File: config.mk
export PLATFORM = asap7
export DESIGN_NAME = iterative_alu_flat
export DESIGN_NICKNAME = d
export VERILOG_FILES = /design/src/rtl/iterative_alu_if.sv /design/src/rtl/iterative_alu.sv /design/src/flat_wrapper.sv
export SDC_FILE = /design/constraint.sdc
export NUM_CORES = 1
export LEC_CHECK = 0
export BUFFER_PORTS_ARGS = -buffer_cell BUFx2_ASAP7_75t_R
export CAP_MARGIN = 20
export CELL_PAD_IN_SITES_DETAIL_PLACEMENT = 1
export CELL_PAD_IN_SITES_GLOBAL_PLACEMENT = 1
export CORE_MARGIN = 1.5
export CORE_UTILIZATION = 40
export CORNER = TC
export CTS_BUF_LIST = BUFx16f_ASAP7_75t_R
export CTS_CLUSTER_DIAMETER = 10
export DETAILED_ROUTE_END_ITERATION = 16
export PLACE_DENSITY_LB_ADDON = 0.1
export SLEW_MARGIN = 40
export SYNTH_ARGS = -nofsm -noshare
export SYNTH_HDL_FRONTEND = slang
export SYNTH_SLANG_ARGS = --single-unit
File: constraint.sdc
# times in ps, capacitances in fF
create_clock -name clk -period 650 [get_ports clk]
set_input_delay 0 -clock clk [delete_from_list [all_inputs] [get_ports clk]]
set_output_delay 0 -clock clk [all_outputs]
set_load 2 [all_outputs]
File: src/rtl/iterative_alu_if.sv
// Request/response bundle for iterative_alu: operands and opcode in,
// Z register pair plus handshake and status flags out.
`timescale 1ns/1ps
interface iterative_alu_if #(parameter int WIDTH = 32);
  logic             enable;
  logic             start;
  logic [4:0]       ctrl;
  logic [WIDTH-1:0] A;
  logic [WIDTH-1:0] B;
  logic [WIDTH-1:0] ZHI;
  logic [WIDTH-1:0] ZLO;
  logic             busy;
  logic             done;
  logic             dz;
  logic             illegal;

  modport master (output enable, start, ctrl, A, B,
                  input  ZHI, ZLO, busy, done, dz, illegal);
  modport slave  (input  enable, start, ctrl, A, B,
                  output ZHI, ZLO, busy, done, dz, illegal);
endinterface

File: src/rtl/iterative_alu.sv
// Multi-cycle ALU: single-cycle logic/arith/shift ops, WIDTH-cycle shift-add
// multiply and restoring divide, start/busy/done handshake.
`timescale 1ns/1ps
module iterative_alu #(
  parameter int WIDTH         = 32,
  parameter bit SIGNED_MULDIV = 1'b0
) (
  input logic            clk,
  input logic            clr,
  iterative_alu_if.slave bus
);
  localparam int LW = $clog2(WIDTH);
  localparam int CW = LW + 1;

  localparam logic [1:0] S_IDLE = 2'd0, S_MUL = 2'd1, S_DIV = 2'd2;

  localparam logic [4:0] OP_ADD = 5'b00000, OP_SUB = 5'b00001, OP_MUL = 5'b00010,
                         OP_DIV = 5'b00011, OP_SHR = 5'b00100, OP_SHL = 5'b00101,
                         OP_ROR = 5'b00110, OP_ROL = 5'b00111, OP_AND = 5'b01000,
                         OP_OR  = 5'b01001, OP_NEG = 5'b01010, OP_NOT = 5'b01011;

  logic [1:0]         st;
  logic [CW-1:0]      cnt;
  logic [2*WIDTH-1:0] acc;   // mul: {partial hi, multiplier}; div: {remainder, dividend}
  logic [WIDTH-1:0]   opb;   // multiplicand or divisor magnitude
  logic               neg_lo, neg_hi;
  logic [WIDTH-1:0]   zhi, zlo;
  logic               busy, done, dz, illegal;

  assign bus.ZHI     = zhi;
  assign bus.ZLO     = zlo;
  assign bus.busy    = busy;
  assign bus.done    = done;
  assign bus.dz      = dz;
  assign bus.illegal = illegal;

  // Sign-magnitude front end; in unsigned mode the sign bits are forced low.
  logic             sa, sb;
  logic [WIDTH-1:0] ma, mb;
  assign sa = SIGNED_MULDIV && bus.A[WIDTH-1];
  assign sb = SIGNED_MULDIV && bus.B[WIDTH-1];
  assign ma = sa ? -bus.A : bus.A;
  assign mb = sb ? -bus.B : bus.B;

  // Single-cycle result path, evaluated straight from the inputs at start.
  logic [2*WIDTH-1:0] rot_r, rot_l;
  logic               big;
  logic [WIDTH-1:0]   sc_res;
  logic               sc_legal;

  assign big   = |bus.B[WIDTH-1:LW];
  assign rot_r = {bus.A, bus.A} >> bus.B[LW-1:0];
  assign rot_l = {bus.A, bus.A} << bus.B[LW-1:0];

  always_comb begin
    sc_res   = '0;
    sc_legal = 1'b1;
    case (bus.ctrl)
      OP_ADD:  sc_res = bus.A + bus.B;
      OP_SUB:  sc_res = bus.A - bus.B;
      OP_SHR:  sc_res = big ? '0 : bus.A >> bus.B[LW-1:0];
      OP_SHL:  sc_res = big ? '0 : bus.A << bus.B[LW-1:0];
      OP_ROR:  sc_res = rot_r[WIDTH-1:0];
      OP_ROL:  sc_res = rot_l[2*WIDTH-1:WIDTH];
      OP_AND:  sc_res = bus.A & bus.B;
      OP_OR:   sc_res = bus.A | bus.B;
      OP_NEG:  sc_res = ~bus.A + 1'b1;
      OP_NOT:  sc_res = ~bus.A;
      default: sc_legal = 1'b0;
    endcase
  end

  // One iteration of shift-add multiply or restoring divide.
  logic [WIDTH:0]     madd, dtry, dsub;
  logic [2*WIDTH-1:0] step;

  always_comb begin
    madd = {1'b0, acc[2*WIDTH-1:WIDTH]} + (acc[0] ? {1'b0, opb} : '0);
    dtry = {acc[2*WIDTH-1:WIDTH], acc[WIDTH-1]};
    dsub = dtry - {1'b0, opb};
    if (st == S_MUL)
      step = {madd, acc[WIDTH-1:1]};
    else if (!dsub[WIDTH])
      step = {dsub[WIDTH-1:0], acc[WIDTH-2:0], 1'b1};
    else
      step = {dtry[WIDTH-1:0], acc[WIDTH-2:0], 1'b0};
  end

  // Sign restoration applied on the finishing edge.
  logic [2*WIDTH-1:0] prod;
  logic [WIDTH-1:0]   quo, rem;
  assign prod = neg_lo ? -step : step;
  assign quo  = neg_lo ? -step[WIDTH-1:0] : step[WIDTH-1:0];
  assign rem  = neg_hi ? -step[2*WIDTH-1:WIDTH] : step[2*WIDTH-1:WIDTH];

  always_ff @(posedge clk or negedge clr) begin
    if (!clr) begin
      st      <= S_IDLE;
      cnt     <= '0;
      acc     <= '0;
      opb     <= '0;
      neg_lo  <= 1'b0;
      neg_hi  <= 1'b0;
      zhi     <= '0;
      zlo     <= '0;
      busy    <= 1'b0;
      done    <= 1'b0;
      dz      <= 1'b0;
      illegal <= 1'b0;
    end else if (bus.enable) begin
      done <= 1'b0;
      case (st)
        S_IDLE: if (bus.start) begin
          case (bus.ctrl)
            OP_MUL: begin
              st     <= S_MUL;
              cnt    <= CW'(WIDTH);
              acc    <= {{WIDTH{1'b0}}, mb};
              opb    <= ma;
              neg_lo <= sa ^ sb;
              busy   <= 1'b1;
            end
            OP_DIV: begin
              if (bus.B == '0) begin
                zlo     <= '1;
                zhi     <= bus.A;
                dz      <= 1'b1;
                illegal <= 1'b0;
                done    <= 1'b1;
              end else begin
                st     <= S_DIV;
                cnt    <= CW'(WIDTH);
                acc    <= {{WIDTH{1'b0}}, ma};
                opb    <= mb;
                neg_lo <= sa ^ sb;
                neg_hi <= sa;
                busy   <= 1'b1;
              end
            end
            default: begin
              // Unknown opcodes leave the Z pair untouched.
              if (sc_legal) begin
                zlo <= sc_res;
                zhi <= '0;
              end
              dz      <= 1'b0;
              illegal <= !sc_legal;
              done    <= 1'b1;
            end
          endcase
        end
        S_MUL, S_DIV: begin
          acc <= step;
          cnt <= cnt - 1'b1;
          if (cnt == CW'(1)) begin
            if (st == S_MUL) begin
              zhi <= prod[2*WIDTH-1:WIDTH];
              zlo <= prod[WIDTH-1:0];
            end else begin
              zhi <= rem;
              zlo <= quo;
            end
            st      <= S_IDLE;
            busy    <= 1'b0;
            done    <= 1'b1;
            dz      <= 1'b0;
            illegal <= 1'b0;
          end
        end
        default: st <= S_IDLE;
      endcase
    end
  end
endmodule

File: src/flat_wrapper.sv
// flat-port wrapper written by rule: the top's interface ports become plain ports
module iterative_alu_flat 
#(
  parameter int WIDTH         = 32,
  parameter bit SIGNED_MULDIV = 1'b0
)
  (clk, clr, bus_enable, bus_start, bus_ctrl, bus_A, bus_B, bus_ZHI, bus_ZLO, bus_busy, bus_done, bus_dz, bus_illegal);
  iterative_alu_if #(.WIDTH(WIDTH)) bus_i ();
  input logic clk;
  input logic clr;
  input wire logic [$bits(bus_i.enable)-1:0] bus_enable;
  input wire logic [$bits(bus_i.start)-1:0] bus_start;
  input wire logic [$bits(bus_i.ctrl)-1:0] bus_ctrl;
  input wire logic [$bits(bus_i.A)-1:0] bus_A;
  input wire logic [$bits(bus_i.B)-1:0] bus_B;
  output wire logic [$bits(bus_i.ZHI)-1:0] bus_ZHI;
  output wire logic [$bits(bus_i.ZLO)-1:0] bus_ZLO;
  output wire logic [$bits(bus_i.busy)-1:0] bus_busy;
  output wire logic [$bits(bus_i.done)-1:0] bus_done;
  output wire logic [$bits(bus_i.dz)-1:0] bus_dz;
  output wire logic [$bits(bus_i.illegal)-1:0] bus_illegal;
  assign bus_i.enable = bus_enable;
  assign bus_i.start = bus_start;
  assign bus_i.ctrl = bus_ctrl;
  assign bus_i.A = bus_A;
  assign bus_i.B = bus_B;
  assign bus_ZHI = bus_i.ZHI;
  assign bus_ZLO = bus_i.ZLO;
  assign bus_busy = bus_i.busy;
  assign bus_done = bus_i.done;
  assign bus_dz = bus_i.dz;
  assign bus_illegal = bus_i.illegal;
  iterative_alu #(.WIDTH(WIDTH), .SIGNED_MULDIV(SIGNED_MULDIV)) u_core (.clk(clk), .clr(clr), .bus(bus_i));
endmodule
==> results of run 1 <==
worst min-delay path by stage:
stage,from,endpoint,slack [ps],depth (start not counted)
floorplan,clr,u_core.acc[0],-21,0
global placement,clr,u_core.acc[62],24,1
CTS,bus_B[21],u_core.opb[21],0.3,3
detailed placement,clr,u_core.acc[62],24,1
global route,bus_B[21],u_core.opb[21],2,3
finish,bus_A[24],u_core.opb[24],3,3
state kept, by name, summed over array words and instances (netlist names):
register            flops
u_core.bus.done         1
u_core.bus.ZHI         32
u_core.bus.ZLO         32
u_core.acc             64
u_core.bus.dz           1
u_core.st               2
u_core.opb             32
u_core.bus.illegal      1
u_core.cnt              6
u_core.bus.busy         1
kinds of logic (layout without fill, tap and decap cells):
kind of cell / after synthesis / count (layout)
AND/OR/NAND/NOR: 1012 / 1012
flip-flops: 172 / 172
buffers and inverters: 593 / 543
XOR/XNOR: 207 / 207
AO/OA/AOI/OAI: 1424 / 1424
adder cells (fa/ha/maj): 66 / 66
other: 1 / 172
metal layers:
metal  vias to the layer above  wire (um)
M6                           0          8
M5                           4        458
M2                       21400       5640
M4                         276       1490
M7                           -          0
M3                        2459       7950
M1                       12600          -
cell usage in the layout (no fill, tap or decap), types with 69 or more instances in the layout:
cell / n
AND2x2: 165
AND3x1: 109
AO21x1: 416
AOI21x1: 85
BUFx2: 163
DFFASRHQNx1: 172
INVx1: 244
NAND2x1: 222
NOR2x1: 119
OA211x2: 260
OA21x2: 277
OA22x2: 69
OAI21x1: 87
OR2x2: 90
OR3x1: 164
TIEHIx1: 172
XNOR2x2: 178
worst max-delay path: cells and delay by family, from the launching register on:
kind,cells,cell delay [ps]
AO/OA/AOI/OAI,6,193
XOR/XNOR,2,126
AND/OR/NAND/NOR,4,111
flip-flops,1,100
power groups by stage:
stage | clock [W] | combinational [W] | sequential, W
2_1_floorplan | 0 | 0.00226 | 0.000633
6_report | 0.000350 | 0.00259 | 0.000761
3_3_place_gp | 0 | 0.00254 | 0.000762
4_1_cts | 0.000352 | 0.00258 | 0.000760
5_1_grt | 0.000363 | 0.00269 | 0.000773
3_5_place_dp | 0 | 0.00257 | 0.000766
per-stage QoR:
step | util, % | instances | cell area (um^2) | total power [W]
after CTS | 42.3 | 3877 | 417 | 0.00369
after floorplan | - | 3646 | 405 | 0.00290
final | 42.7 | 3887 | 421 | 0.00370
after global placement | 41.3 | 3817 | 407 | 0.00330
after global routing | 42.7 | 3887 | 421 | 0.00383
after detailed placement | 41.3 | 3819 | 407 | 0.00333
area by class of cell:
| type | instances | area [um^2] |
|---|---|---|
| Sequential cell | 172 | 65.2 |
| Clock buffer | 17 | 5.45 |
| Fill cell | 6563 | 565 |
| Inverter | 247 | 10.9 |
| Tie cell | 172 | 7.52 |
| Clock inverter | 14 | 2.43 |
| Multi-Input combinational cell | 2709 | 296 |
| Timing Repair Buffer | 265 | 25.1 |
| Tap cell | 291 | 8.49 |
==> summary.txt, run 1 <==
Logic synthesis
  – Synth area leaders: DFFASRHQNx1, AO21x1, OA211x2
  – Synthesized area divided by synthesized cell count: 0.114 um^2
  – Basic-gate share of the synthesized area counting and, or, nand and nor cells: 23.2%
  – Register bit count reported by yosys: about 170
  – Post-synthesis instance total: 3475
  – Async set or reset register ratio after synthesis: 100%
  – Combinational family with the most area after synthesis: compound AO/OA/AOI/OAI gates
  – Post-synthesis cell type count: 41
  – Summed instance area of the synthesized netlist: 397 um^2
  – Most common cell in the netlist: AO21x1
  – Most numerous cell types in the synthesized netlist: AO21x1, BUFx2, OA21x2
  – Seq/Total Area, Yosys: around 16%
  – Fraction of post-synthesis cell area in the top cell type by area: between 10% and 20%
  – Complex-gate fraction of the synthesized area: between 40% and 50%
  – Most frequently used flop master after synthesis: DFFASRHQNx1
  – Parity-gate share of the synthesized area counting xor and xnor cells: 8.36%
  – Synth warnings: 1
  – Adder and majority cell fraction of the synthesized area: 2.22%
  – Largest area contributor in the synthesized netlist: DFFASRHQNx1

Run status
  – Outcome: complete, no violations

Power and ir drop
  – Proportion of power drawn by flip-flops and latches: 20.6%
  – Worst VDD drop: 4.01 mV
  – Static leakage power: 326 nW
  – Clock group share of total power: 9.4%
  – Pwr/cell area: around 8800 nW/um^2
  – Switching share of total power: 46.0%
  – Int Pwr: 0.00200 W
  – Share of power burned in combinational logic: 70.0%
  – Reported net switching power: 0.00170 W

Placed design
  – Detail Placement HPWL: 11900 um
  – Pre-CTS setup slack: 67.4 ps
  – Buffers added on ports: 140
  – Placer's final routability congestion estimate: between 0.6 and 0.7

Final layout
  – Number of diodes: 0
  – Post-synthesis to final-layout area growth: 5.99%
  – Net count of the finished layout: 3659
  – Proportion of layout cells with a drive suffix above 1: 41.2%

CTS
  – Buffers from clock root to sink, at most: 2
  – Later-pin clock latency in the skew report: 71 ps
  – CTS Root Buffer Type: BUFx16f
  – Clock input transition at the sequential cells of the worst setup and hold paths: 15 ps
  – Setup fix buffers added after clock tree synthesis: 0
  – CTS tree: done
  – Post-CTS Hold Fix Bufs: 27
  – Cts bufs inserted: 17
  – Clk sink count: 172
  – H-tree level count: 4

Critical path
  – Critical path cell sequence: XNOR2x2, AND2x2, AO32x1, OA21x2, NAND3x1, AO21x1, AND2x2, OAI21x1, XNOR2x2, AO221x1, AND3x1, AO21x1
  – Worst flop-to-flop path startpoint: u_core.opb[7]
  – Worst R2R End: u_core.acc[43]
  – Maximum fanout encountered on the critical timing path: 18
  – Type of element launching the critical path: flop
  – Max stage delay cell, worst path: DFFASRHQNx1
  – Worst r2r path cells: 12
  – Critical path data required time: 695 ps
  – Slack of the worst reg-to-reg path: 77 ps
  – Highest cell delay on the worst timing path: 100 ps
  – Setup CP Type: flop to flop
  – Critical Path Sink: u_core.acc[43]
  – Type of destination of the critical path: flop
  – Worst setup path startpoint: u_core.opb[7]
  – Critical Path AT: just over 600 ps

GRT
  – M4 track utilization from global routing: between 3 and 4%
  – M3 usage: 32.4%
  – GRT Residual Overflow: 0
  – Wire length of the first global-routing pass: 21600 um
  – Maximum number of pins on one net before global-route repair: 138
  – M2 track demand over resource in global routing: between 30% and 40%
  – Via count of the first global-routing pass: 32000
  – Top Usage Layer GRT: M2
  – Overall track demand over capacity in global routing: 15.0%

Drt
  – DRC violations left: 0
  – Detailed-routing iteration count for the pre-antenna-repair pass: 4
  – Via count: 36800
  – Final routed wire length divided by cell count: 4.00 um
  – Starting DRC count in detailed routing: 904
  – Post-detailed-routing wire length: about 16000 um
  – Remaining antenna violation count after routing: 0
  – Number of vias per cell after detailed routing: 9.46

Floorplanning
  – Core area: 986 um^2
  – # IOs: 141
  – Chip width: 34.5 um
  – Die extent in y: ~35 um
  – Number of rows in the core area: approximately 120
  – Area enclosed by the die boundary: 1190 um^2
  – Initial core utilization: approximately 40%

Timing
  – Share of the clock period used by the worst path after layout: between 80% and 90%
  – RSZ-0062 raised after global routing: no
  – Setup violation total in the final timing report: 0
  – Crit path setup slack, layout: 76.6 ps
  – Post-route clock skew: 13.3 ps
  – Maximum frequency from static timing analysis: 1740 MHz
  – Worst hold margin: roughly 3.1 ps
  – Final critical delay including setup and external delays: roughly 570 ps
  – Number of pins with negative max-slew slack in the final report: 0
  – Number of endpoints with negative hold slack in the final report: 0
  – Pin slew with the least headroom to its limit: about 210 ps
  – Max transition margin: 34.1%
  – Fin Setup TNS: 0 ps

Run
  – Maximum capacitance violations: 0

Worst hold path
  – Type of the tightest min-delay check: primary input to flop
(Power assumes the default switching activity.)
==> run 2: changes to the inputs <==
- clock period: 650 -> 675 ps (I/O delays scaled with it)
==> run 2 against run 1 <==
Via count fell by 1.4%. Die area did not move. Clock skew fell by 3.1 ps. Combinational power fell by 6%. Hold slack improved by 2.4 ps. Critical path depth rose by 3. Sequential power barely moved. Non-clock buffer count fell by 23. Largest power group unchanged.
==> summary.txt, run 2 (synthesis results as in run 1) <==
CTS
  – H-tree level count: 4 (unchanged)
  – Later-pin clock latency in the skew report: 68 ps (was 71 ps)
  – CTS Root Buffer Type: BUFx16f (unchanged)
  – Clock input transition at the sequential cells of the worst setup and hold paths: 14 ps (was 15 ps)
  – CTS tree: done (unchanged)
  – Buffers from clock root to sink, at most: 2 (unchanged)
  – Clk sink count: 172 (unchanged)
  – Cts bufs inserted: 17 (unchanged)

Timing
  – Setup violation total in the final timing report: 0 (unchanged)
  – RSZ-0062 raised after global routing: no (unchanged)
  – Fin Setup TNS: 0 ps (unchanged)
  – Pin slew with the least headroom to its limit: 186 ps (was 211 ps)
  – Number of endpoints with negative hold slack in the final report: 0 (unchanged)
  – Number of pins with negative max-slew slack in the final report: 0 (unchanged)
  – Post-route clock skew: 10.2 ps (was 13.3 ps)
  – Crit path setup slack, layout: 97.4 ps (was 76.6 ps)
  – Final critical delay including setup and external delays: 578 ps (was 573 ps)
  – Max transition margin: 42.0% (was 34.1%)
  – Share of the clock period used by the worst path after layout: 85.6% (was 88.2%)
  – Maximum frequency from static timing analysis: 1730 MHz (was 1740 MHz)
  – Worst hold margin: 5.48 ps (was 3.06 ps)

Worst hold path
  – Type of the tightest min-delay check: primary input to flop (unchanged)
  – Min-Delay Endpoint: u_core.bus.ZHI[21] (was u_core.opb[24])
  – Hold path cells: 3 (unchanged)
  – Hold path startpoint: bus_A[21] (was bus_A[24])

Critical path
  – Worst flop-to-flop path startpoint: u_core.opb[0] (was u_core.opb[7])
  – Critical path cell sequence: INVx1, AND2x2, FAx1, MAJx2, OA211x2, OA21x2, NAND3x1, AO21x1, AND2x2, OAI21x1, XOR2x2, BUFx3, OR3x1, AO32x1, OA21x2 (was XNOR2x2, AND2x2, AO32x1, OA21x2, NAND3x1, AO21x1, AND2x2, OAI21x1, XNOR2x2, AO221x1, AND3x1, AO21x1)
  – Type of element launching the critical path: flop (unchanged)
  – Critical Path AT: 623 ps (was 618 ps)
  – Maximum fanout encountered on the critical timing path: 13 (was 18)
  – Type of destination of the critical path: flop (unchanged)
  – Slack of the worst reg-to-reg path: 97 ps (was 77 ps)
  – Worst R2R End: u_core.acc[39] (was u_core.acc[43])
  – Max stage delay cell, worst path: DFFASRHQNx1 (unchanged)
  – Worst r2r path cells: 15 (was 12)
  – Critical path data required time: 720 ps (was 695 ps)
  – Setup CP Type: flop to flop (unchanged)
  – Highest cell delay on the worst timing path: 80 ps (was 100 ps)

Final layout
  – Post-synthesis to final-layout area growth: 5.52% (was 5.99%)
  – Register with the highest flop count: u_core.acc (unchanged)
  – Number of fillers in the final layout: 6599 (was 6563)
  – Most used cells in the layout excluding fill and tap cells: AO21x1, OA21x2, OA211x2 (unchanged)
  – Number of diodes: 0 (unchanged)
  – Number of flip-flops in the largest register: 64 (unchanged)
  – Net count of the finished layout: 3636 (was 3659)
  – Post-layout instance area: 419 um^2 (was 421 um^2)
  – Proportion of layout cells with a drive suffix above 1: 40.9% (was 41.2%)
  – Fin cells: 3865 (was 3887)
  – Leading cell type in the layout, fill and taps excluded: AO21x1 (unchanged)

Floorplanning
  – Core area: 986 um^2 (unchanged)
  – Chip width: 34.5 um (unchanged)
  – Area enclosed by the die boundary: 1190 um^2 (unchanged)
  – # IOs: 141 (unchanged)
  – Initial core utilization: 40.3% (unchanged)
  – Die extent in y: 34.5 um (unchanged)
  – Number of rows in the core area: 116 (unchanged)

Drt
  – Final routed wire length divided by cell count: 3.97 um (was 4.00 um)
  – DRC violations left: 0 (unchanged)
  – Post-detailed-routing wire length: 15400 um (was 15500 um)
  – Detailed-routing iteration count for the pre-antenna-repair pass: 4 (unchanged)
  – Number of vias per cell after detailed routing: 9.38 (was 9.46)
  – Starting DRC count in detailed routing: 958 (was 904)
  – Via count: 36300 (was 36800)
  – Remaining antenna violation count after routing: 0 (unchanged)

Power and ir drop
  – Pwr/cell area: 8460 nW/um^2 (was 8790 nW/um^2)
  – Worst VDD drop: 3.06 mV (was 4.01 mV)
  – Static leakage power: 324 nW (was 326 nW)

Placed design
  – Placer's final routability congestion estimate: 0.652 (was 0.660)
  – Placed instance count: 3799 (was 3819)
  – Buffers added on ports: 140 (unchanged)
  – Detail Placement HPWL: 11800 um (was 11900 um)
  – Area after detailed placement: 406 um^2 (was 407 um^2)
  – Pre-CTS setup slack: 68.5 ps (was 67.4 ps)

GRT
  – Overall track demand over capacity in global routing: 14.8% (was 15.0%)
  – GRT Residual Overflow: 0 (unchanged)
  – Via count of the first global-routing pass: 31900 (was 32000)
  – Wire length of the first global-routing pass: 21400 um (was 21600 um)
  – Maximum number of pins on one net before global-route repair: 158 (was 138)

Run status
  – Outcome: complete, no violations (unchanged)

Run
  – Maximum capacitance violations: 0 (unchanged)
## run 2: per-layer routing
layer / up-vias / track usage, % / routed length (um)
M4: 258 / 2.94 / 1390
M7: - / 0 / 0
M5: 0 / 3.69 / 549
M6: 0 / 0 / 0
M1: 12600 / - / -
M2: 21000 / 32.9 / 5550
M3: 2380 / 32.1 / 7860
## run 2: worst max path at each step
stage                   from                 end  slack, ps
6_report       u_core.opb[0]      u_core.acc[39]         97
5_1_grt        u_core.opb[0]      u_core.acc[55]         80
4_1_cts        u_core.opb[0]      u_core.acc[55]         97
3_5_place_dp        bus_A[4]  u_core.bus.ZLO[31]         69
3_3_place_gp        bus_A[4]  u_core.bus.ZLO[31]         77
2_1_floorplan  u_core.acc[0]  u_core.bus.ZHI[21]          6
## run 2: what timing repair did
item / in CTS / in global routing
setup buffers: 0 / 0
hold buffers: 23 / 1
endpoints found under the setup margin: 0 / 0
hold endpoints to repair: 92 / 1
## run 2: final cells by class
type	instances	area, um^2	area share (%)
Tie cell	172	7.52	1.79
Clock buffer	17	5.45	1.30
Clock inverter	15	2.76	0.657
Timing Repair Buffer	242	22.9	5.47
Tap cell	291	8.49	2.02
Inverter	247	10.9	2.59
Sequential cell	172	65.2	15.6
Multi-Input combinational cell	2709	296	70.6
## run 2: stage by stage
step           total power, W  util, %
3_3_place_gp          0.00315     41.1
4_1_cts               0.00353     42.1
2_1_floorplan         0.00279        -
5_1_grt               0.00367     42.5
6_report              0.00355     42.5
3_5_place_dp          0.00318     41.1
## run 2: report_power, final
part | total, W | internal (W) | switching (W)
Sequential | 0.000761 | 0.000519 | 0.000242
Clock | 0.000349 | 0.000189 | 0.000161
Combinational | 0.00244 | 0.00120 | 0.00123
## run 2: worst max-delay path: cells and delay by family (launching register included)
| kind | cells | cell delay (ps) |
|---|---|---|
| compound gates | 6 | 172 |
| xor+xnor | 1 | 63 |
| fa+ha+maj | 2 | 66 |
| buf+inv | 2 | 70 |
| flops | 1 | 80 |
| simple gates | 4 | 96 |
==> run 3: changes to the inputs <==
- GPL_ROUTABILITY_DRIVEN: default -> 0
- RECOVER_POWER: default -> 25
==> run 3 against run 2 <==
Sequential share of layout area about the same. Clock power about the same. Cell area down 0.23%. Cell count unchanged. Fmax about the same. Die area unchanged. Non-clock buffer count unchanged. Critical endpoint is now u_core.acc[40].
==> summary.txt, run 3 (synthesis results as in run 1) <==
Run status
  – Outcome: complete, no violations (unchanged)

Final layout
  – Number of diodes: 0 (unchanged)
  – Number of flip-flops in the largest register: 64 (unchanged)
  – Most used cells in the layout excluding fill and tap cells: AO21x1, OA21x2, OA211x2 (unchanged)
  – Net count of the finished layout: 3636 (unchanged)
  – Area of combinational cells with multiple inputs: 296 um^2 (unchanged)
  – Register with the highest flop count: u_core.acc (unchanged)
  – Proportion of layout cells with a drive suffix above 1: 40.9% (unchanged)
  – Number of fillers in the final layout: 6603 (was 6599)
  – Register Area: 65.2 um^2 (unchanged)
  – Post-synthesis to final-layout area growth: 5.27% (was 5.52%)
  – Leading cell type in the layout, fill and taps excluded: AO21x1 (unchanged)

Floorplanning
  – Number of rows in the core area: 116 (unchanged)
  – Chip width: 34.5 um (unchanged)
  – # IOs: 141 (unchanged)
  – Die extent in y: 34.5 um (unchanged)
  – Initial core utilization: 40.3% (unchanged)
  – Core area: 986 um^2 (unchanged)
  – Area enclosed by the die boundary: 1190 um^2 (unchanged)

Timing
  – Pin slew with the least headroom to its limit: 311 ps (was 186 ps)
  – Worst hold margin: 6.44 ps (was 5.48 ps)
  – Post-route clock skew: 10.6 ps (was 10.2 ps)
  – Crit path setup slack, layout: 97.3 ps (was 97.4 ps)
  – Max transition margin: 2.66% (was 42.0%)
  – RSZ-0062 raised after global routing: no (unchanged)
  – Number of pins with negative max-slew slack in the final report: 0 (unchanged)
  – Maximum frequency from static timing analysis: 1730 MHz (about the same)
  – Setup violation total in the final timing report: 0 (unchanged)
  – Number of endpoints with negative hold slack in the final report: 0 (unchanged)
  – Final critical delay including setup and external delays: 578 ps (about the same)
  – Share of the clock period used by the worst path after layout: 85.6% (about the same)
  – Fin Setup TNS: 0 ps (unchanged)

Critical path
  – Type of destination of the critical path: flop (unchanged)
  – Critical Path AT: 622 ps (was 623 ps)
  – Setup CP Type: flop to flop (unchanged)
  – Type of element launching the critical path: flop (unchanged)
  – Critical path data required time: 720 ps (about the same)
  – Maximum fanout encountered on the critical timing path: 13 (unchanged)

Drt
  – Post-detailed-routing wire length: 15300 um (was 15400 um)
  – Via count: 36200 (was 36300)
  – Detailed-routing iteration count for the pre-antenna-repair pass: 4 (unchanged)
  – DRC violations left: 0 (unchanged)
  – Remaining antenna violation count after routing: 0 (unchanged)
  – Starting DRC count in detailed routing: 925 (was 958)
  – Number of vias per cell after detailed routing: 9.36 (was 9.38)
  – Final routed wire length divided by cell count: 3.97 um (about the same)

CTS
  – H-tree level count: 4 (unchanged)
  – Buffers from clock root to sink, at most: 2 (unchanged)
  – CTS tree: done (unchanged)
  – Cts bufs inserted: 17 (unchanged)
  – Clock input transition at the sequential cells of the worst setup and hold paths: 14 ps (about the same)
  – Later-pin clock latency in the skew report: 68 ps (about the same)
  – Clk sink count: 172 (unchanged)
  – CTS Root Buffer Type: BUFx16f (unchanged)

Power and ir drop
  – Pwr/cell area: 8470 nW/um^2 (was 8460 nW/um^2)
  – Static leakage power: 322 nW (was 324 nW)
  – Worst VDD drop: 3.05 mV (was 3.06 mV)

Placed design
  – Buffers added on ports: 140 (unchanged)
  – Detail Placement HPWL: 11800 um (unchanged)
  – Pre-CTS setup slack: 68.5 ps (unchanged)

GRT
  – GRT Residual Overflow: 0 (unchanged)
  – Overall track demand over capacity in global routing: 14.8% (unchanged)
  – Wire length of the first global-routing pass: 21400 um (unchanged)
  – Via count of the first global-routing pass: 31900 (unchanged)
  – Maximum number of pins on one net before global-route repair: 158 (unchanged)

Worst hold path
  – Type of the tightest min-delay check: primary input to flop (unchanged)

Run
  – Maximum capacitance violations: 0 (unchanged)
[run 3: cell types whose count changed in the layout (fill, tap and decap cells not counted)]
cell	previous run	this run
BUFx8	1	0
BUFx10	3	2
BUFx4	2	3
BUFx24	5	3
BUFx5	1	0
BUFx2	160	164
[run 3: timing repair]
item	CTS	global route
endpoints found under the hold margin	92	1
hold buffers	23	1
setup buffers	0	0
[run 3: final timing paths]
check	end	slack, ps	start	cells after the start
max reg2reg	u_core.acc[40]	97	u_core.opb[0]	15
min reg2reg	u_core.bus.busy	57	u_core.bus.busy	1
min in group asynchronous	u_core.acc[41]	33	clr	6
min	u_core.opb[24]	6	bus_A[24]	3
max	u_core.acc[40]	97	u_core.opb[0]	15
max in group asynchronous	u_core.bus.ZLO[1]	402	clr	7
[run 3: layout make-up]
type	count	share of cell area, %
multi-input cells	2709	70.8
clock buffers	17	1.30
clock inverters	15	0.659
repair buffers	242	5.25
flip-flops and latches	172	15.6
tie cells	172	1.80
well taps	291	2.03
inverters	247	2.60
[run 3: power breakdown]
| group | internal [W] | total, W | switching, W | leakage (nW) |
|---|---|---|---|---|
| Sequential | 0.000519 | 0.000761 | 0.000242 | 31.2 |
| Clock | 0.000189 | 0.000349 | 0.000160 | 11.0 |
| Combinational | 0.00120 | 0.00243 | 0.00123 | 280 |
| Total | 0.00191 | 0.00354 | 0.00163 | 322 |
[run 3: worst max-delay path: stages (launching register included)]
cell         delay [ps]
DFFASRHQNx1          80
INVx1                25
AND2x2               27
FAx1                 26
MAJx2                40
OA211x2              35
OA21x2               32
NAND3x1              20
AO21x1               29
AND2x2               28
OAI21x1              14
XOR2x2               63
BUFx3                44
OR3x1                21
AO32x1               35
OA21x2               28
[run 3: layer usage]
metal  routed length (um)  vias up  track usage [%]
M7                      0        -                0
M6                      5        0                0
M5                    559        2             3.69
M4                   1350      249             2.94
M3                   7850     2329             32.1
M2                   5570    21000             32.9
M1                      -    12600                -
[run 3: per-stage QoR]
stage,total power (W),std cells,utilization [%],area [um^2]
floorplan,0.00279,3646,-,405
global placement,0.00315,3797,41.1,405
detailed placement,0.00318,3799,41.1,406
CTS,0.00353,3854,42.1,416
global route,0.00366,3865,42.4,418
finish,0.00354,3865,42.4,418
